===== config.mk =====
export PLATFORM = ihp-sg13g2
export DESIGN_NAME = counter_sat_n
export DESIGN_NICKNAME = d
export VERILOG_FILES = /design/src/rtl/counter_sat_pkg.sv /design/src/rtl/counter_sat_n.sv
export SDC_FILE = /design/constraint.sdc
export NUM_CORES = 1
export LEC_CHECK = 0
export BUFFER_PORTS_ARGS = -buffer_cell sg13g2_buf_2
export CORE_AREA = 20 20 83 86
export DETAILED_ROUTE_END_ITERATION = 8
export DIE_AREA = 0 0 103 106
export GPL_TIMING_DRIVEN = 1
export SKIP_CTS_REPAIR_TIMING = 1
export SYNTH_ARGS = -nofsm -noshare
export SYNTH_HDL_FRONTEND = slang
export SYNTH_SLANG_ARGS = --single-unit

===== constraint.sdc =====
create_clock -name clock -period 0.8 [get_ports clock]
set_input_delay 0.04 -clock clock [delete_from_list [all_inputs] [get_ports clock]]
set_output_delay 0.04 -clock clock [all_outputs]
set_load 0.005 [all_outputs]

===== src/rtl/counter_sat_pkg.sv =====
// Shared definitions for counter_sat_n: FSM state encoding and the
// elaboration-time parameter legality check.
package counter_sat_pkg;

  typedef enum logic {
    RUN = 1'b0,
    SAT = 1'b1
  } state_t;

  // True when 1 <= max_count <= 2^width-1 for a practical register width.
  function automatic bit params_ok(input int width, input int max_count);
    longint lim;
    if (width < 32'sd1 || width > 32'sd31) begin
      return 1'b0;
    end else begin
      lim = (64'sd1 << width) - 64'sd1;
      return (max_count >= 32'sd1) && (longint'(max_count) <= lim);
    end
  endfunction

endpackage


===== src/rtl/counter_sat_n.sv =====
// Parametrised up/down counter with synchronous load, enable and a sticky
// saturation state. Optional wrap-around mode: define COUNTER_SAT_RECYCLE_EN.
module counter_sat_n
  import counter_sat_pkg::*;
#(
  parameter int WIDTH     = 3,
  parameter int MAX_COUNT = 7
) (
  input  logic             clock,
  input  logic             clear,
  input  logic             enable,
  input  logic             down,
  input  logic             load,
  input  logic [WIDTH-1:0] load_value,
`ifdef COUNTER_SAT_RECYCLE_EN
  input  logic             recycle,
`endif
  output logic [WIDTH-1:0] count,
  output logic             sat,
  output logic             done
);

  if (!params_ok(WIDTH, MAX_COUNT)) begin : g_bad_params
    $error("counter_sat_n: MAX_COUNT must lie in 1..2^WIDTH-1");
  end

  localparam logic [WIDTH-1:0] MAX_VAL = WIDTH'(MAX_COUNT);
  localparam logic [WIDTH-1:0] ONE     = WIDTH'(32'd1);
  localparam logic [WIDTH-1:0] ZERO    = WIDTH'(32'd0);

  state_t           state_r;
  state_t           state_next_s;
  logic [WIDTH-1:0] count_r;
  logic [WIDTH-1:0] count_next_s;
  logic [WIDTH-1:0] limit_s;
  logic [WIDTH-1:0] clamped_s;
  logic [WIDTH-1:0] step_s;
  logic             wrap_s;
  logic             sat_r;
  logic             done_r;
  logic             done_next_s;

  // Next-state, next-count and done decision; load outranks enable.
  always_comb begin
    limit_s      = down ? ZERO : MAX_VAL;
    clamped_s    = (load_value > MAX_VAL) ? MAX_VAL : load_value;
    step_s       = down ? (count_r - ONE) : (count_r + ONE);
`ifdef COUNTER_SAT_RECYCLE_EN
    wrap_s       = recycle;
`else
    wrap_s       = 1'b0;
`endif
    count_next_s = count_r;
    state_next_s = state_r;
    done_next_s  = 1'b0;

    if (load) begin
      count_next_s = clamped_s;
      state_next_s = (clamped_s == limit_s) ? SAT : RUN;
    end else if (enable && (state_r == RUN)) begin
      if (wrap_s) begin
        // Recycling never saturates; reaching the limit is just another step.
        if (count_r == limit_s) begin
          count_next_s = down ? MAX_VAL : ZERO;
          done_next_s  = 1'b1;
        end else begin
          count_next_s = step_s;
        end
      end else if (count_r == limit_s) begin
        // Already at the limit (e.g. reset with down=1): saturate in place.
        state_next_s = SAT;
        done_next_s  = 1'b1;
      end else begin
        count_next_s = step_s;
        if (step_s == limit_s) begin
          state_next_s = SAT;
          done_next_s  = 1'b1;
        end else begin
          state_next_s = RUN;
        end
      end
    end else begin
      count_next_s = count_r;
    end
  end

  // State and output registers with asynchronous clear.
  always_ff @(posedge clock or negedge clear) begin
    if (!clear) begin
      count_r <= ZERO;
      state_r <= RUN;
      sat_r   <= 1'b0;
      done_r  <= 1'b0;
    end else begin
      count_r <= count_next_s;
      state_r <= state_next_s;
      sat_r   <= (state_next_s == SAT);
      done_r  <= done_next_s;
    end
  end

  assign count = count_r;
  assign sat   = sat_r;
  assign done  = done_r;

endmodule


Yosys cells after proc, flatten, opt, wreduce, memory -nomap -nowiden
Index checks and enable logic that the tools add are counted.
Operators by class
  add/sub/neg operators: 2
  eq/ne operators: 4
  muxes and demuxes: 12
  bitwise gates (word level): 1
  reduce and logical (&&, ||, !) cells: 3
Operators by type and width (count)
  3-bit two-way mux: 5
  3-bit == test: 3
  1-bit two-way mux: 7
  3-bit by 1-bit adder with 3-bit output, second input constant: 1
  3-bit by 1-bit subtractor with 3-bit output, second input constant: 1
  2-bit inequality test, second input constant: 1
  2-bit AND reduction: 1
  2-bit nonzero test: 1
  1-bit logical AND: 1
  1-bit inverter: 1
Word-level totals
  register bits: 5
  word-level logic and storage cells: 25

Depth between registers and ports, before layout
Gate-level depths: netlist of run 1.
  depth after elaboration: 7
  mapped depth: 5
  gate-level depth less buffers: 4

Least setup slack after synthesis of run 1
No wires, ideal clock.
  path type: register to register
  start: register count_r[0] (netlist: count[0])
  end: register count_r[2] (netlist: count[2])
  data arrival time: 0.558 ns
  required time: 0.673 ns
  path slack: 0.115 ns
  cell stages (with the launch flop): 5
  path buffers: 0
  period minus slack after synthesis: 0.685 ns
  cells stage by stage: dfrbpq_1 nor2b_2 a21oi_2 or2_1 o21ai_1
Between the ends
  cells in the longest elaborated chain, start to end: 5
  elaborated cells between the ends (all ways): 9
  those cells by class: 2 x add/sub; 2 x eq/ne; 4 x mux; 1 x reduce/logical
Ends and longest elaborated chain
  start, declared: RTL line counter_sat_n.sv:33  | logic [WIDTH-1:0] count_r;
  start signal, assigned: RTL line counter_sat_n.sv:95  | count_r <= count_next_s;
  3-bit by 1-bit adder with 3-bit output / 3-bit by 1-bit subtractor with 3-bit output (equally long branches): RTL line counter_sat_n.sv:47  | step_s = down ? (count_r - ONE) : (count_r + ONE);
  3-bit two-way mux: RTL line counter_sat_n.sv:47
  3-bit two-way mux: RTL line counter_sat_n.sv:69  | end else if (count_r == limit_s) begin
  3-bit two-way mux: RTL line counter_sat_n.sv:60  | end else if (enable && (state_r == RUN)) begin
  3-bit two-way mux: RTL line counter_sat_n.sv:57  | if (load) begin
Parallel ways exist; a longest one is shown, timed or not. The select of a mux whose other input is x is not followed.
A chain may end at the register's enable or synchronous reset.

Final worst setup path of run 1
Ends and elaborated chain as after synthesis.

==> results of run 1 <==
==> path summary, 6_finish.rpt <==
| check | cells after the start | to | startpoint |
|---|---|---|---|
| max in group asynchronous | 1 | sat$_DFFE_PN0P_ | clear |
| worst min-delay path | 3 | sat$_DFFE_PN0P_ | enable |
| worst max register to register | 4 | count[2]$_DFFE_PN0P_ | count[0]$_DFFE_PN0P_ |
| min in group asynchronous | 1 | count[1]$_DFFE_PN0P_ | clear |
| worst min register to register | 2 | count[2]$_DFFE_PN0P_ | count[1]$_DFFE_PN0P_ |
| worst max-delay path | 4 | count[2]$_DFFE_PN0P_ | count[0]$_DFFE_PN0P_ |
==> synthesized netlist by cell type <==
cell and instances:
sg13g2_nand3_1 2, sg13g2_nand2_1 4, sg13g2_inv_1 4, sg13g2_and3_1 2, sg13g2_dfrbpq_1 5, sg13g2_a22oi_1 2, sg13g2_or2_1 2, sg13g2_a21oi_2 1
sg13g2_buf_2 1, sg13g2_nor2b_2 2, sg13g2_nand2b_1 1, sg13g2_a21oi_1 3, sg13g2_nor2_1 4, sg13g2_o21ai_1 3, sg13g2_nor2b_1 2, sg13g2_nor3_1 2
sg13g2_nor4_1 1, sg13g2_nand3b_1 1, sg13g2_nand4_1 2
==> worst max-delay path: stages (launching register included) <==
cell	delay [ns]
sg13g2_dfrbpq_2	0.20
sg13g2_nor2b_2	0.15
sg13g2_a21oi_2	0.08
sg13g2_or2_1	0.11
sg13g2_o21ai_1	0.07
==> per-stage QoR <==
stage	instances	hold WS, ns	utilization, %	TNS, ns
floorplan	44	0.137	-	0
global placement	58	0.220	19.2	0
global route	62	0.0825	20.1	-0.0173
detailed placement	58	0.227	19.2	0
CTS	62	0.0736	20.0	0
finish	62	0.0802	20.1	0
==> sequential cells by signal (all words and copies together) (netlist names) <==
name   count
count      3
done       1
sat        1
==> report_power, final <==
| group | switching, uW | internal [uW] |
|---|---|---|
| clock | 63.8 | 77.2 |
| sequential | 18.2 | 367 |
| combinational | 59.3 | 56.6 |
==> kinds of logic (layout without fill, tap and decap cells) <==
logic type      Yosys count  in the layout
buf+inv                   5             23
compound gates            9              9
flops                     5              5
simple gates             25             25
==> final cells by class <==
type	count	area, um^2	area share [%]
multi-input cells	34	327	43.0
clock inverters	1	5.44	0.716
flip-flops and latches	5	249	32.7
inverters	4	21.8	2.86
repair buffers	15	131	17.2
clock buffers	3	27.2	3.58
==> metal layers <==
layer | global-route usage, % | wire, um | share of wire [%] | vias up
Metal1 | - | - | - | 192
Metal5 | 0 | 0 | 0 | -
Metal4 | 0 | 0 | 0 | 0
Metal3 | 3.98 | 839 | 59 | 0
Metal2 | 4.37 | 587 | 41 | 146
==> out/results.md, run 1 <==
| Result | Reported | Unit |
|:---|:---|:---|
| Result of the run | finished clean | - |
| Post-synthesis instance area | 602 | um^2 |
| Filler cell count in the final layout | 290 | - |
| Worst Slack Setup Final | 0.0639 | ns |
| Power per cell area | 846 | nW/um^2 |
| Clock tree buffer depth | 2 | - |
| Die Span Y | 106 | um |
| Total routing usage reported by global routing | 2.08 | % |
| Largest net degree at the start of global routing | 9 | - |
| Headroom to the max-slew limit | 93.9 | % |
| R2R setup slack | 0.06 | ns |
| Period minus WS final | 0.736 | ns |
| Total number of yosys warnings | 1 | - |
| Startpoint kind of the worst setup timing path | register | - |
| Total length of routed wires | 1430 | um |
| Root cell of the clock tree | sg13g2_buf_2 | - |
| Largest driver fanout on the critical path | 4 | - |
| Post-synth net total | 52 | - |
| Min-delay worst type | input pin to register | - |
| Post-synth top area share | 40.7 | % |
| Wire length of the first global-routing pass | 2350 | um |
| Post-place instance area | 724 | um^2 |
| Synth-to-layout area growth | 26.2 | % |
| Transition time at the pin with the least slew margin | 0.154 | ns |
| Post-route design area | 760 | um^2 |
| Setup repair after global routing missed its margin | true | - |
| TritonCTS clock tree | built | - |
| Largest family of logic cells by synthesized area | simple AND/OR/NAND/NOR gates | - |
| Ratio of final minimum period to clock period | 92.0 | % |
| Die area | 10900 | um^2 |
| Per-cell routed wire length | 23.0 | um |
| Commonest non-fill, non-tap cell in the layout | sg13g2_buf_2 | - |
| Number of antenna-violating nets in the routed design | 0 | - |
| Core Area | 3770 | um^2 |
| Post-synthesis register bit count | 5 | - |
| Number of hold violations in the final report | 0 | - |
| Compound-gate portion of the synthesized area | 15.0 | % |
| Leakage Power | 0.187 | uW |
| Detailed-route vias per instance | 5.45 | - |
| Fin Clk Skew | 0.00168 | ns |
| Dpl ws | 0.0610 | ns |
| Initial antenna violation count | 0 | - |
| Cells after Synth | 44 | - |
| Area share of and/or/nand/nor cells after synthesis | 39.2 | % |
| Pins over their fanout limit | 0 | - |
| Final count of pins violating max slew | 0 | - |
| Via count of the first global-routing pass | 375 | - |
| Largest voltage drop on the vdd net | 1.60 | mV |
| Initial core utilization | 16.0 | % |
| Fraction of final layout cells sized beyond drive strength 1 | 32.3 | % |
| Category of the critical setup timing path | register to register | - |
| Post-route DRC | 0 | - |
| Number of buffers created by CTS | 3 | - |
| Max H-tree Level | 1 | - |
| # diodes | 0 | - |
| Parity-gate share of the synthesized area counting xor and xnor cells | 0 | % |
| Number of sinks handled by clock tree synthesis | 5 | - |
| Clock insertion delay at the later pin of the skew report | 0.14 | ns |
| GRT Residual Overflow | 0 | - |
| Clock Pin Slew Worst Setup and Hold Paths | 0.04 | ns |
| Proportion of synthesized area in mux cells | 0 | % |
| Commonest cells after routing, fill and taps aside | 15 x sg13g2_buf_2, 5 x sg13g2_inv_1, 4 x sg13g2_nor2_1, 4 x sg13g2_nand2_1 | - |
| Cell types occupying the most area after synthesis | sg13g2_dfrbpq_1 41%, sg13g2_nand2_1 4.8%, sg13g2_nor2_1 4.8% | - |
| Count of max-cap constraint violations | 0 | - |
| Violation count after the first detailed-route iteration | 36 | - |
| Count of nets after finishing | 71 | - |
| Number of distinct standard cells referenced by the synthesized netlist | 19 | - |
| Data required time of the critical path | 0.82 | ns |
| Count of vias placed by the detailed router | 338 | - |
| CP endpoint kind | register | - |
| Number of ports placed on the die boundary | 13 | - |
| Sequential-to-total area share from yosys stat | 40.7 | % |
| Post-synthesis average cell area | 13.7 | um^2 |
| Die outline width | 103 | um |
| Post-detailed-placement half-perimeter wirelength | 1190 | um |
| Well-tap cell count | 0 | - |
| PortBufs | 12 | - |
| Maximum achievable frequency | 1360 | MHz |
| Total power | 643 | uW |
| Number of search-and-repair iterations in the first detailed-routing pass | 4 | - |
| Data arrival time of the worst path | 0.75 | ns |
| Number of placement rows | 16 | - |
| Gp weighted congestion | 0.528 | - |
| Cell type with the largest total area after synthesis | sg13g2_dfrbpq_1 | - |
| Setup-failing EPs final | 0 | - |
No activity file was read; power rests on OpenSTA's default activity.
==> inputs of run 2 (changes only) <==
--- a/config.mk
+++ b/config.mk
@@ -6,10 +6,13 @@
 export NUM_CORES = 1
 export LEC_CHECK = 0
 export BUFFER_PORTS_ARGS = -buffer_cell sg13g2_buf_2
+export CELL_PAD_IN_SITES_DETAIL_PLACEMENT = 1
+export CELL_PAD_IN_SITES_GLOBAL_PLACEMENT = 1
 export CORE_AREA = 20 20 83 86
 export DETAILED_ROUTE_END_ITERATION = 8
 export DIE_AREA = 0 0 103 106
 export GPL_TIMING_DRIVEN = 1
+export PLACE_DENSITY_LB_ADDON = 0.1
 export SKIP_CTS_REPAIR_TIMING = 1
 export SYNTH_ARGS = -nofsm -noshare
 export SYNTH_HDL_FRONTEND = slang
==> out/results.md, run 2 (same netlist as run 1, synthesis figures left out) <==
| Result | Reported | Unit | Change |
|:---|:---|:---|:---|
| Result of the run | finished clean | - | unchanged |
| Cell at the slowest stage of the critical path | sg13g2_dfrbpq_2 | - | unchanged |
| Gp weighted congestion | 0.485 | - | was 0.528 |
| Min-delay worst type | input pin to register | - | unchanged |
| Commonest cells after routing, fill and taps aside | 15 x sg13g2_buf_2, 6 x sg13g2_buf_1, 5 x sg13g2_inv_1 | - | was 15 x sg13g2_buf_2, 5 x sg13g2_inv_1, 4 x sg13g2_nor2_1, 4 x sg13g2_nand2_1 |
| Initial antenna violation count | 0 | - | unchanged |
| Transition time at the pin with the least slew margin | 0.161 | ns | was 0.154 ns |
| Number of buffers created by CTS | 3 | - | unchanged |
| Number of placement rows | 16 | - | unchanged |
| Final count of pins violating max slew | 0 | - | unchanged |
| Setup repair after global routing missed its margin | false | - | was true |
| Worst path cell trace | nor2b_2 -> or2_1 -> nand4_1 -> nand2_1 | - | was nor2b_2 -> a21oi_2 -> or2_1 -> o21ai_1 |
| Wire length of the first global-routing pass | 2540 | um | was 2350 um |
| Data required time of the critical path | 0.83 | ns | was 0.82 ns |
| Largest register FFs | 3 | - | unchanged |
| Clock Pin Slew Worst Setup and Hold Paths | 0.04 | ns | about the same |
| Post-Place Cells | 60 | - | was 58 |
| Post-route DRC | 0 | - | unchanged |
| Fraction of final layout cells sized beyond drive strength 1 | 32.3 | % | about the same |
| CP max stage delay | 0.20 | ns | about the same |
| Number of hold violations in the final report | 0 | - | unchanged |
| Number of sinks handled by clock tree synthesis | 5 | - | unchanged |
| # diodes | 0 | - | unchanged |
| Post-place instance area | 738 | um^2 | was 724 um^2 |
| Violation count after the first detailed-route iteration | 8 | - | was 36 |
| Die Span Y | 106 | um | unchanged |
| Total routing usage reported by global routing | 2.27 | % | was 2.08% |
| Worst Slack Setup Final | 0.0505 | ns | was 0.0639 ns |
| Ratio of final minimum period to clock period | 93.7 | % | was 92.0% |
| Detailed-route vias per instance | 5.51 | - | was 5.45 |
| Start point of the critical path | count[0]$_DFFE_PN0P_ | - | unchanged |
| PortBufs | 12 | - | unchanged |
| Area used by multi-input combinational logic | 327 | um^2 | unchanged |
| Total power | 658 | uW | was 643 uW |
| Category of the critical setup timing path | register to register | - | unchanged |
| Core Area | 3770 | um^2 | unchanged |
| Data arrival time of the worst path | 0.77 | ns | was 0.75 ns |
| Register-to-Register Path Depth | 4 | - | unchanged |
| Post-detailed-placement half-perimeter wirelength | 1370 | um | was 1190 um |
| Setup-failing EPs final | 0 | - | unchanged |
| Amount of wire on Metal3 after detailed routing | 811 | um | was 839 um |
| Well-tap cell count | 0 | - | unchanged |
| Count of max-cap constraint violations | 0 | - | unchanged |
| Count of vias placed by the detailed router | 358 | - | was 338 |
| Root cell of the clock tree | sg13g2_buf_2 | - | unchanged |
| Initial core utilization | 16.0 | % | unchanged |
| Total routed wire length on the Metal2 layer | 840 | um | was 587 um |
| Share of power burned in the clock network | 22.4 | % | was 22.0% |
| Die outline width | 103 | um | unchanged |
| Proportion of power drawn by flip-flops and latches | 58.9 | % | was 60.0% |
| Part of the total power dissipated in combinational logic | 18.7 | % | was 18.0% |
| Leakage Power | 0.183 | uW | was 0.187 uW |
| Largest net degree at the start of global routing | 9 | - | unchanged |
| Synth-to-layout area growth | 30.1 | % | was 26.2% |
| Die area | 10900 | um^2 | unchanged |
| R2R setup slack | 0.05 | ns | was 0.06 ns |
| Amount of wire on Metal4 after detailed routing | 0 | um | unchanged |
| Power per cell area | 839 | nW/um^2 | was 846 nW/um^2 |
| Filler cell count in the final layout | 295 | - | was 290 |
| Number of search-and-repair iterations in the first detailed-routing pass | 2 | - | was 4 |
| Period minus WS final | 0.749 | ns | was 0.736 ns |
| Clock tree buffer depth | 2 | - | unchanged |
| Final cell count without fillers | 65 | - | was 62 |
| Number of ports placed on the die boundary | 13 | - | unchanged |
| Worst reg2reg path startpoint | count[0]$_DFFE_PN0P_ | - | unchanged |
| Via count of the first global-routing pass | 407 | - | was 375 |
| Count of nets after finishing | 74 | - | was 71 |
| Number of antenna-violating nets in the routed design | 0 | - | unchanged |
| TritonCTS clock tree | built | - | unchanged |
| Max H-tree Level | 1 | - | unchanged |
| Clock insertion delay at the later pin of the skew report | 0.15 | ns | was 0.14 ns |
| CP endpoint kind | register | - | unchanged |
| Headroom to the max-slew limit | 93.6 | % | was 93.9% |
| Switch share | 22.9 | % | was 22.0% |
| Per-cell routed wire length | 25.4 | um | was 23.0 um |
| Post-route design area | 784 | um^2 | was 760 um^2 |
| Maximum achievable frequency | 1330 | MHz | was 1360 MHz |
| Commonest non-fill, non-tap cell in the layout | sg13g2_buf_2 | - | unchanged |
| Total length of routed wires | 1650 | um | was 1430 um |
| Fin Clk Skew | 0.00360 | ns | was 0.00168 ns |
| Total Negative Setup Slacks | 0 | ns | unchanged |
| Switching pwr | 151 | uW | was 141 uW |
| Reg-to-Reg End | count[1]$_DFFE_PN0P_ | - | was count[2]$_DFFE_PN0P_ |
| Startpoint kind of the worst setup timing path | register | - | unchanged |
| GRT Residual Overflow | 0 | - | unchanged |
| Largest voltage drop on the vdd net | 3.79 | mV | was 1.60 mV |
| Critical Path End | count[1]$_DFFE_PN0P_ | - | was count[2]$_DFFE_PN0P_ |
| Largest driver fanout on the critical path | 4 | - | unchanged |
| Pins over their fanout limit | 0 | - | unchanged |
| Dpl ws | 0.0317 | ns | was 0.0610 ns |
| Reg area | 250 | um^2 | was 249 um^2 |
| Design internal power | 507 | uW | was 501 uW |
-- run 2: changes by cell type in the layout (fill, tap and decap cells not counted) --
cell,change
sg13g2_dfrbpq_1,-1
sg13g2_dfrbpq_2,+1
sg13g2_buf_1,+3
-- run 2: routing by layer --
metal	vias up	GRT usage [%]	share of wire, %
Metal2	160	5.52	51
Metal1	198	-	-
Metal5	-	0	0
Metal3	0	3.82	49
Metal4	0	0	0
-- run 2: through the flow --
step                util (%)  hold WS, ns
detailed placement      19.6        0.229
global route            20.8       0.0892
floorplan                  -        0.137
CTS                     20.4       0.0732
finish                  20.8       0.0715
global placement        19.6        0.224
-- run 2: cell type report --
class,instances,area share [%]
clock inverters,1,0.694
flip-flops and latches,5,31.9
inverters,4,2.78
clock buffers,3,3.47
repair buffers,18,19.4
multi-input cells,34,41.7
-- run 2: critical path, delay by kind of cell (launching register included) --
kind             cells  cell delay, ns
flip-flops           1            0.20
AND/OR/NAND/NOR      4            0.43
-- run 2: worst min-delay path by stage --
stage	start	cells past startpoint	slack, ns	to
floorplan	clear	0	0.14	count[0]$_DFFE_PN0P_
global placement	enable	3	0.22	sat$_DFFE_PN0P_
detailed placement	enable	3	0.23	sat$_DFFE_PN0P_
CTS	enable	3	0.07	sat$_DFFE_PN0P_
global route	enable	3	0.09	sat$_DFFE_PN0P_
finish	enable	3	0.07	sat$_DFFE_PN0P_
-- run 2: power by group through the flow --
stage | clock network (uW) | registers [uW] | logic, uW
global placement | 0 | 385 | 128
global route | 162 | 390 | 140
detailed placement | 0 | 387 | 124
CTS | 152 | 383 | 124
floorplan | 0 | 384 | 61.0
finish | 148 | 387 | 123
==> inputs of run 3 (changes only) <==
--- a/config.mk
+++ b/config.mk
@@ -11,7 +11,7 @@
 export CORE_AREA = 20 20 83 86
 export DETAILED_ROUTE_END_ITERATION = 8
 export DIE_AREA = 0 0 103 106
-export GPL_TIMING_DRIVEN = 1
+export GPL_TIMING_DRIVEN = 0
 export PLACE_DENSITY_LB_ADDON = 0.1
 export SKIP_CTS_REPAIR_TIMING = 1
 export SYNTH_ARGS = -nofsm -noshare
==> out/results.md, run 3 (same netlist as run 1, synthesis figures left out) <==
| Result | Reported | Unit | Change |
|:---|:---|:---|:---|
| Amount of wire on Metal3 after detailed routing | 745 | um | was 811 um |
| Area used by multi-input combinational logic | 327 | um^2 | unchanged |
| CP endpoint kind | register | - | unchanged |
| Leakage Power | 0.184 | uW | was 0.183 uW |
| Setup-failing EPs final | 0 | - | unchanged |
| Core Area | 3770 | um^2 | unchanged |
| Max H-tree Level | 1 | - | unchanged |
| Category of the critical setup timing path | register to register | - | unchanged |
| Well-tap cell count | 0 | - | unchanged |
| Critical Path End | count[2]$_DFFE_PN0P_ | - | was count[1]$_DFFE_PN0P_ |
| Post-place instance area | 709 | um^2 | was 738 um^2 |
| Largest net degree at the start of global routing | 9 | - | unchanged |
| Total routing usage reported by global routing | 2.12 | % | was 2.27% |
| Largest voltage drop on the vdd net | 0.680 | mV | was 3.79 mV |
| Number of placement rows | 16 | - | unchanged |
| Start point of the critical path | count[0]$_DFFE_PN0P_ | - | unchanged |
| Post-route DRC | 0 | - | unchanged |
| Synth-to-layout area growth | 26.5 | % | was 30.1% |
| Clock Pin Slew Worst Setup and Hold Paths | 0.04 | ns | about the same |
| Commonest non-fill, non-tap cell in the layout | sg13g2_buf_2 | - | unchanged |
| Detailed-route vias per instance | 5.58 | - | was 5.51 |
| Count of nets after finishing | 71 | - | was 74 |
| Post-route design area | 762 | um^2 | was 784 um^2 |
| Total length of routed wires | 1530 | um | was 1650 um |
| Die area | 10900 | um^2 | unchanged |
| Count of vias placed by the detailed router | 346 | - | was 358 |
| Filler cell count in the final layout | 301 | - | was 295 |
| Fraction of final layout cells sized beyond drive strength 1 | 33.9 | % | was 32.3% |
| Die Span Y | 106 | um | unchanged |
| GRT Residual Overflow | 0 | - | unchanged |
| Largest register FFs | 3 | - | unchanged |
| Initial antenna violation count | 0 | - | unchanged |
| Worst Slack Setup Final | 0.0492 | ns | was 0.0505 ns |
| Data required time of the critical path | 0.81 | ns | was 0.83 ns |
| Violation count after the first detailed-route iteration | 4 | - | was 8 |
| CP max stage delay | 0.20 | ns | about the same |
| Gp weighted congestion | 0.489 | - | was 0.485 |
| Reg-to-Reg End | count[2]$_DFFE_PN0P_ | - | was count[1]$_DFFE_PN0P_ |
| Post-detailed-placement half-perimeter wirelength | 1250 | um | was 1370 um |
| Count of max-cap constraint violations | 0 | - | unchanged |
| PortBufs | 11 | - | was 12 |
| Largest driver fanout on the critical path | 4 | - | unchanged |
| Dpl ws | 0.0146 | ns | was 0.0317 ns |
| Headroom to the max-slew limit | 93.4 | % | was 93.6% |
| Cell at the slowest stage of the critical path | sg13g2_dfrbpq_2 | - | unchanged |
| Fin Clk Skew | 0.00131 | ns | was 0.00360 ns |
| Number of sinks handled by clock tree synthesis | 5 | - | unchanged |
| Data arrival time of the worst path | 0.76 | ns | was 0.77 ns |
| Register-to-Register Path Depth | 4 | - | unchanged |
| Reg area | 250 | um^2 | unchanged |
| Pins over their fanout limit | 0 | - | unchanged |
| Result of the run | finished clean | - | unchanged |
| Wire length of the first global-routing pass | 2380 | um | was 2540 um |
| Worst path cell trace | nor2b_2 -> a21oi_2 -> or2_1 -> o21ai_1 | - | was nor2b_2 -> or2_1 -> nand4_1 -> nand2_1 |
| Number of hold violations in the final report | 0 | - | unchanged |
| Setup repair after global routing missed its margin | true | - | was false |
| Amount of wire on Metal4 after detailed routing | 0 | um | unchanged |
| Die outline width | 103 | um | unchanged |
| # diodes | 0 | - | unchanged |
| Root cell of the clock tree | sg13g2_buf_2 | - | unchanged |
| Commonest cells after routing, fill and taps aside | 15 x sg13g2_buf_2, 5 x sg13g2_inv_1, 4 x sg13g2_nor2_1, 4 x sg13g2_nand2_1 | - | was 15 x sg13g2_buf_2, 6 x sg13g2_buf_1, 5 x sg13g2_inv_1 |
| Clock insertion delay at the later pin of the skew report | 0.14 | ns | was 0.15 ns |
| Period minus WS final | 0.751 | ns | was 0.749 ns |
| Transition time at the pin with the least slew margin | 0.165 | ns | was 0.161 ns |
| Number of buffers created by CTS | 3 | - | unchanged |
| Per-cell routed wire length | 24.7 | um | was 25.4 um |
| Worst reg2reg path startpoint | count[0]$_DFFE_PN0P_ | - | unchanged |
| Maximum achievable frequency | 1330 | MHz | about the same |
| Total routed wire length on the Metal2 layer | 784 | um | was 840 um |
| Number of ports placed on the die boundary | 13 | - | unchanged |
| Ratio of final minimum period to clock period | 93.8 | % | was 93.7% |
| R2R setup slack | 0.05 | ns | about the same |
| Clock tree buffer depth | 2 | - | unchanged |
| Initial core utilization | 16.0 | % | unchanged |
| TritonCTS clock tree | built | - | unchanged |
| Number of search-and-repair iterations in the first detailed-routing pass | 2 | - | unchanged |
| Number of antenna-violating nets in the routed design | 0 | - | unchanged |
| Startpoint kind of the worst setup timing path | register | - | unchanged |
| Final count of pins violating max slew | 0 | - | unchanged |
| Min-delay worst type | input pin to register | - | unchanged |
| Power per cell area | 839 | nW/um^2 | about the same |
| Via count of the first global-routing pass | 381 | - | was 407 |
==> run 3: cell type report <==
type	count	share of cell area, %
Buffer	1	1.19
Clock buffer	3	3.57
Clock inverter	1	0.714
Inverter	4	2.86
Multi-Input combinational cell	34	42.9
Sequential cell	5	32.9
Timing Repair Buffer	14	16.0
==> run 3: report_power, final <==
| part | switching (uW) | internal (uW) |
|---|---|---|
| Sequential | 21.7 | 369 |
| Combinational | 56.7 | 55.6 |
| Clock | 58.9 | 77.1 |
| Total | 137 | 502 |
==> run 3: critical path, delay by kind of cell (launching register included) <==
family / cells / cell delay [ns]
DFF: 1 / 0.20
and+or+nand+nor: 2 / 0.26
AOI/OAI and AO/OA: 2 / 0.16
==> run 3: through the flow <==
step | instances | total power, uW | util, % | hold slack, ns | TNS, ns
global route | 62 | 676 | 20.2 | 0.105 | -0.00411
floorplan | 44 | 445 | - | 0.137 | 0
finish | 62 | 640 | 20.2 | 0.0819 | 0
detailed placement | 56 | 501 | 18.8 | 0.239 | 0
global placement | 55 | 503 | 18.6 | 0.238 | -0.0335
CTS | 60 | 639 | 19.7 | 0.0870 | 0
==> run 3: worst min path at each step <==
stage	slack, ns	startpoint	depth (start not counted)	endpoint
after global placement	0.24	enable	3	sat$_DFFE_PN0P_
final	0.08	load	3	count[2]$_DFFE_PN0P_
after CTS	0.09	enable	3	sat$_DFFE_PN0P_
after global routing	0.10	load	3	count[2]$_DFFE_PN0P_
after detailed placement	0.24	load	3	count[2]$_DFFE_PN0P_
after floorplan	0.14	clear	0	count[0]$_DFFE_PN0P_
==> run 3: layer usage <==
metal / vias to the layer above / part of all wire [%] / track usage, %
Metal2: 153 / 51 / 5.43
Metal1: 193 / - / -
Metal3: 0 / 49 / 3.36
Metal5: - / 0 / 0
Metal4: 0 / 0 / 0
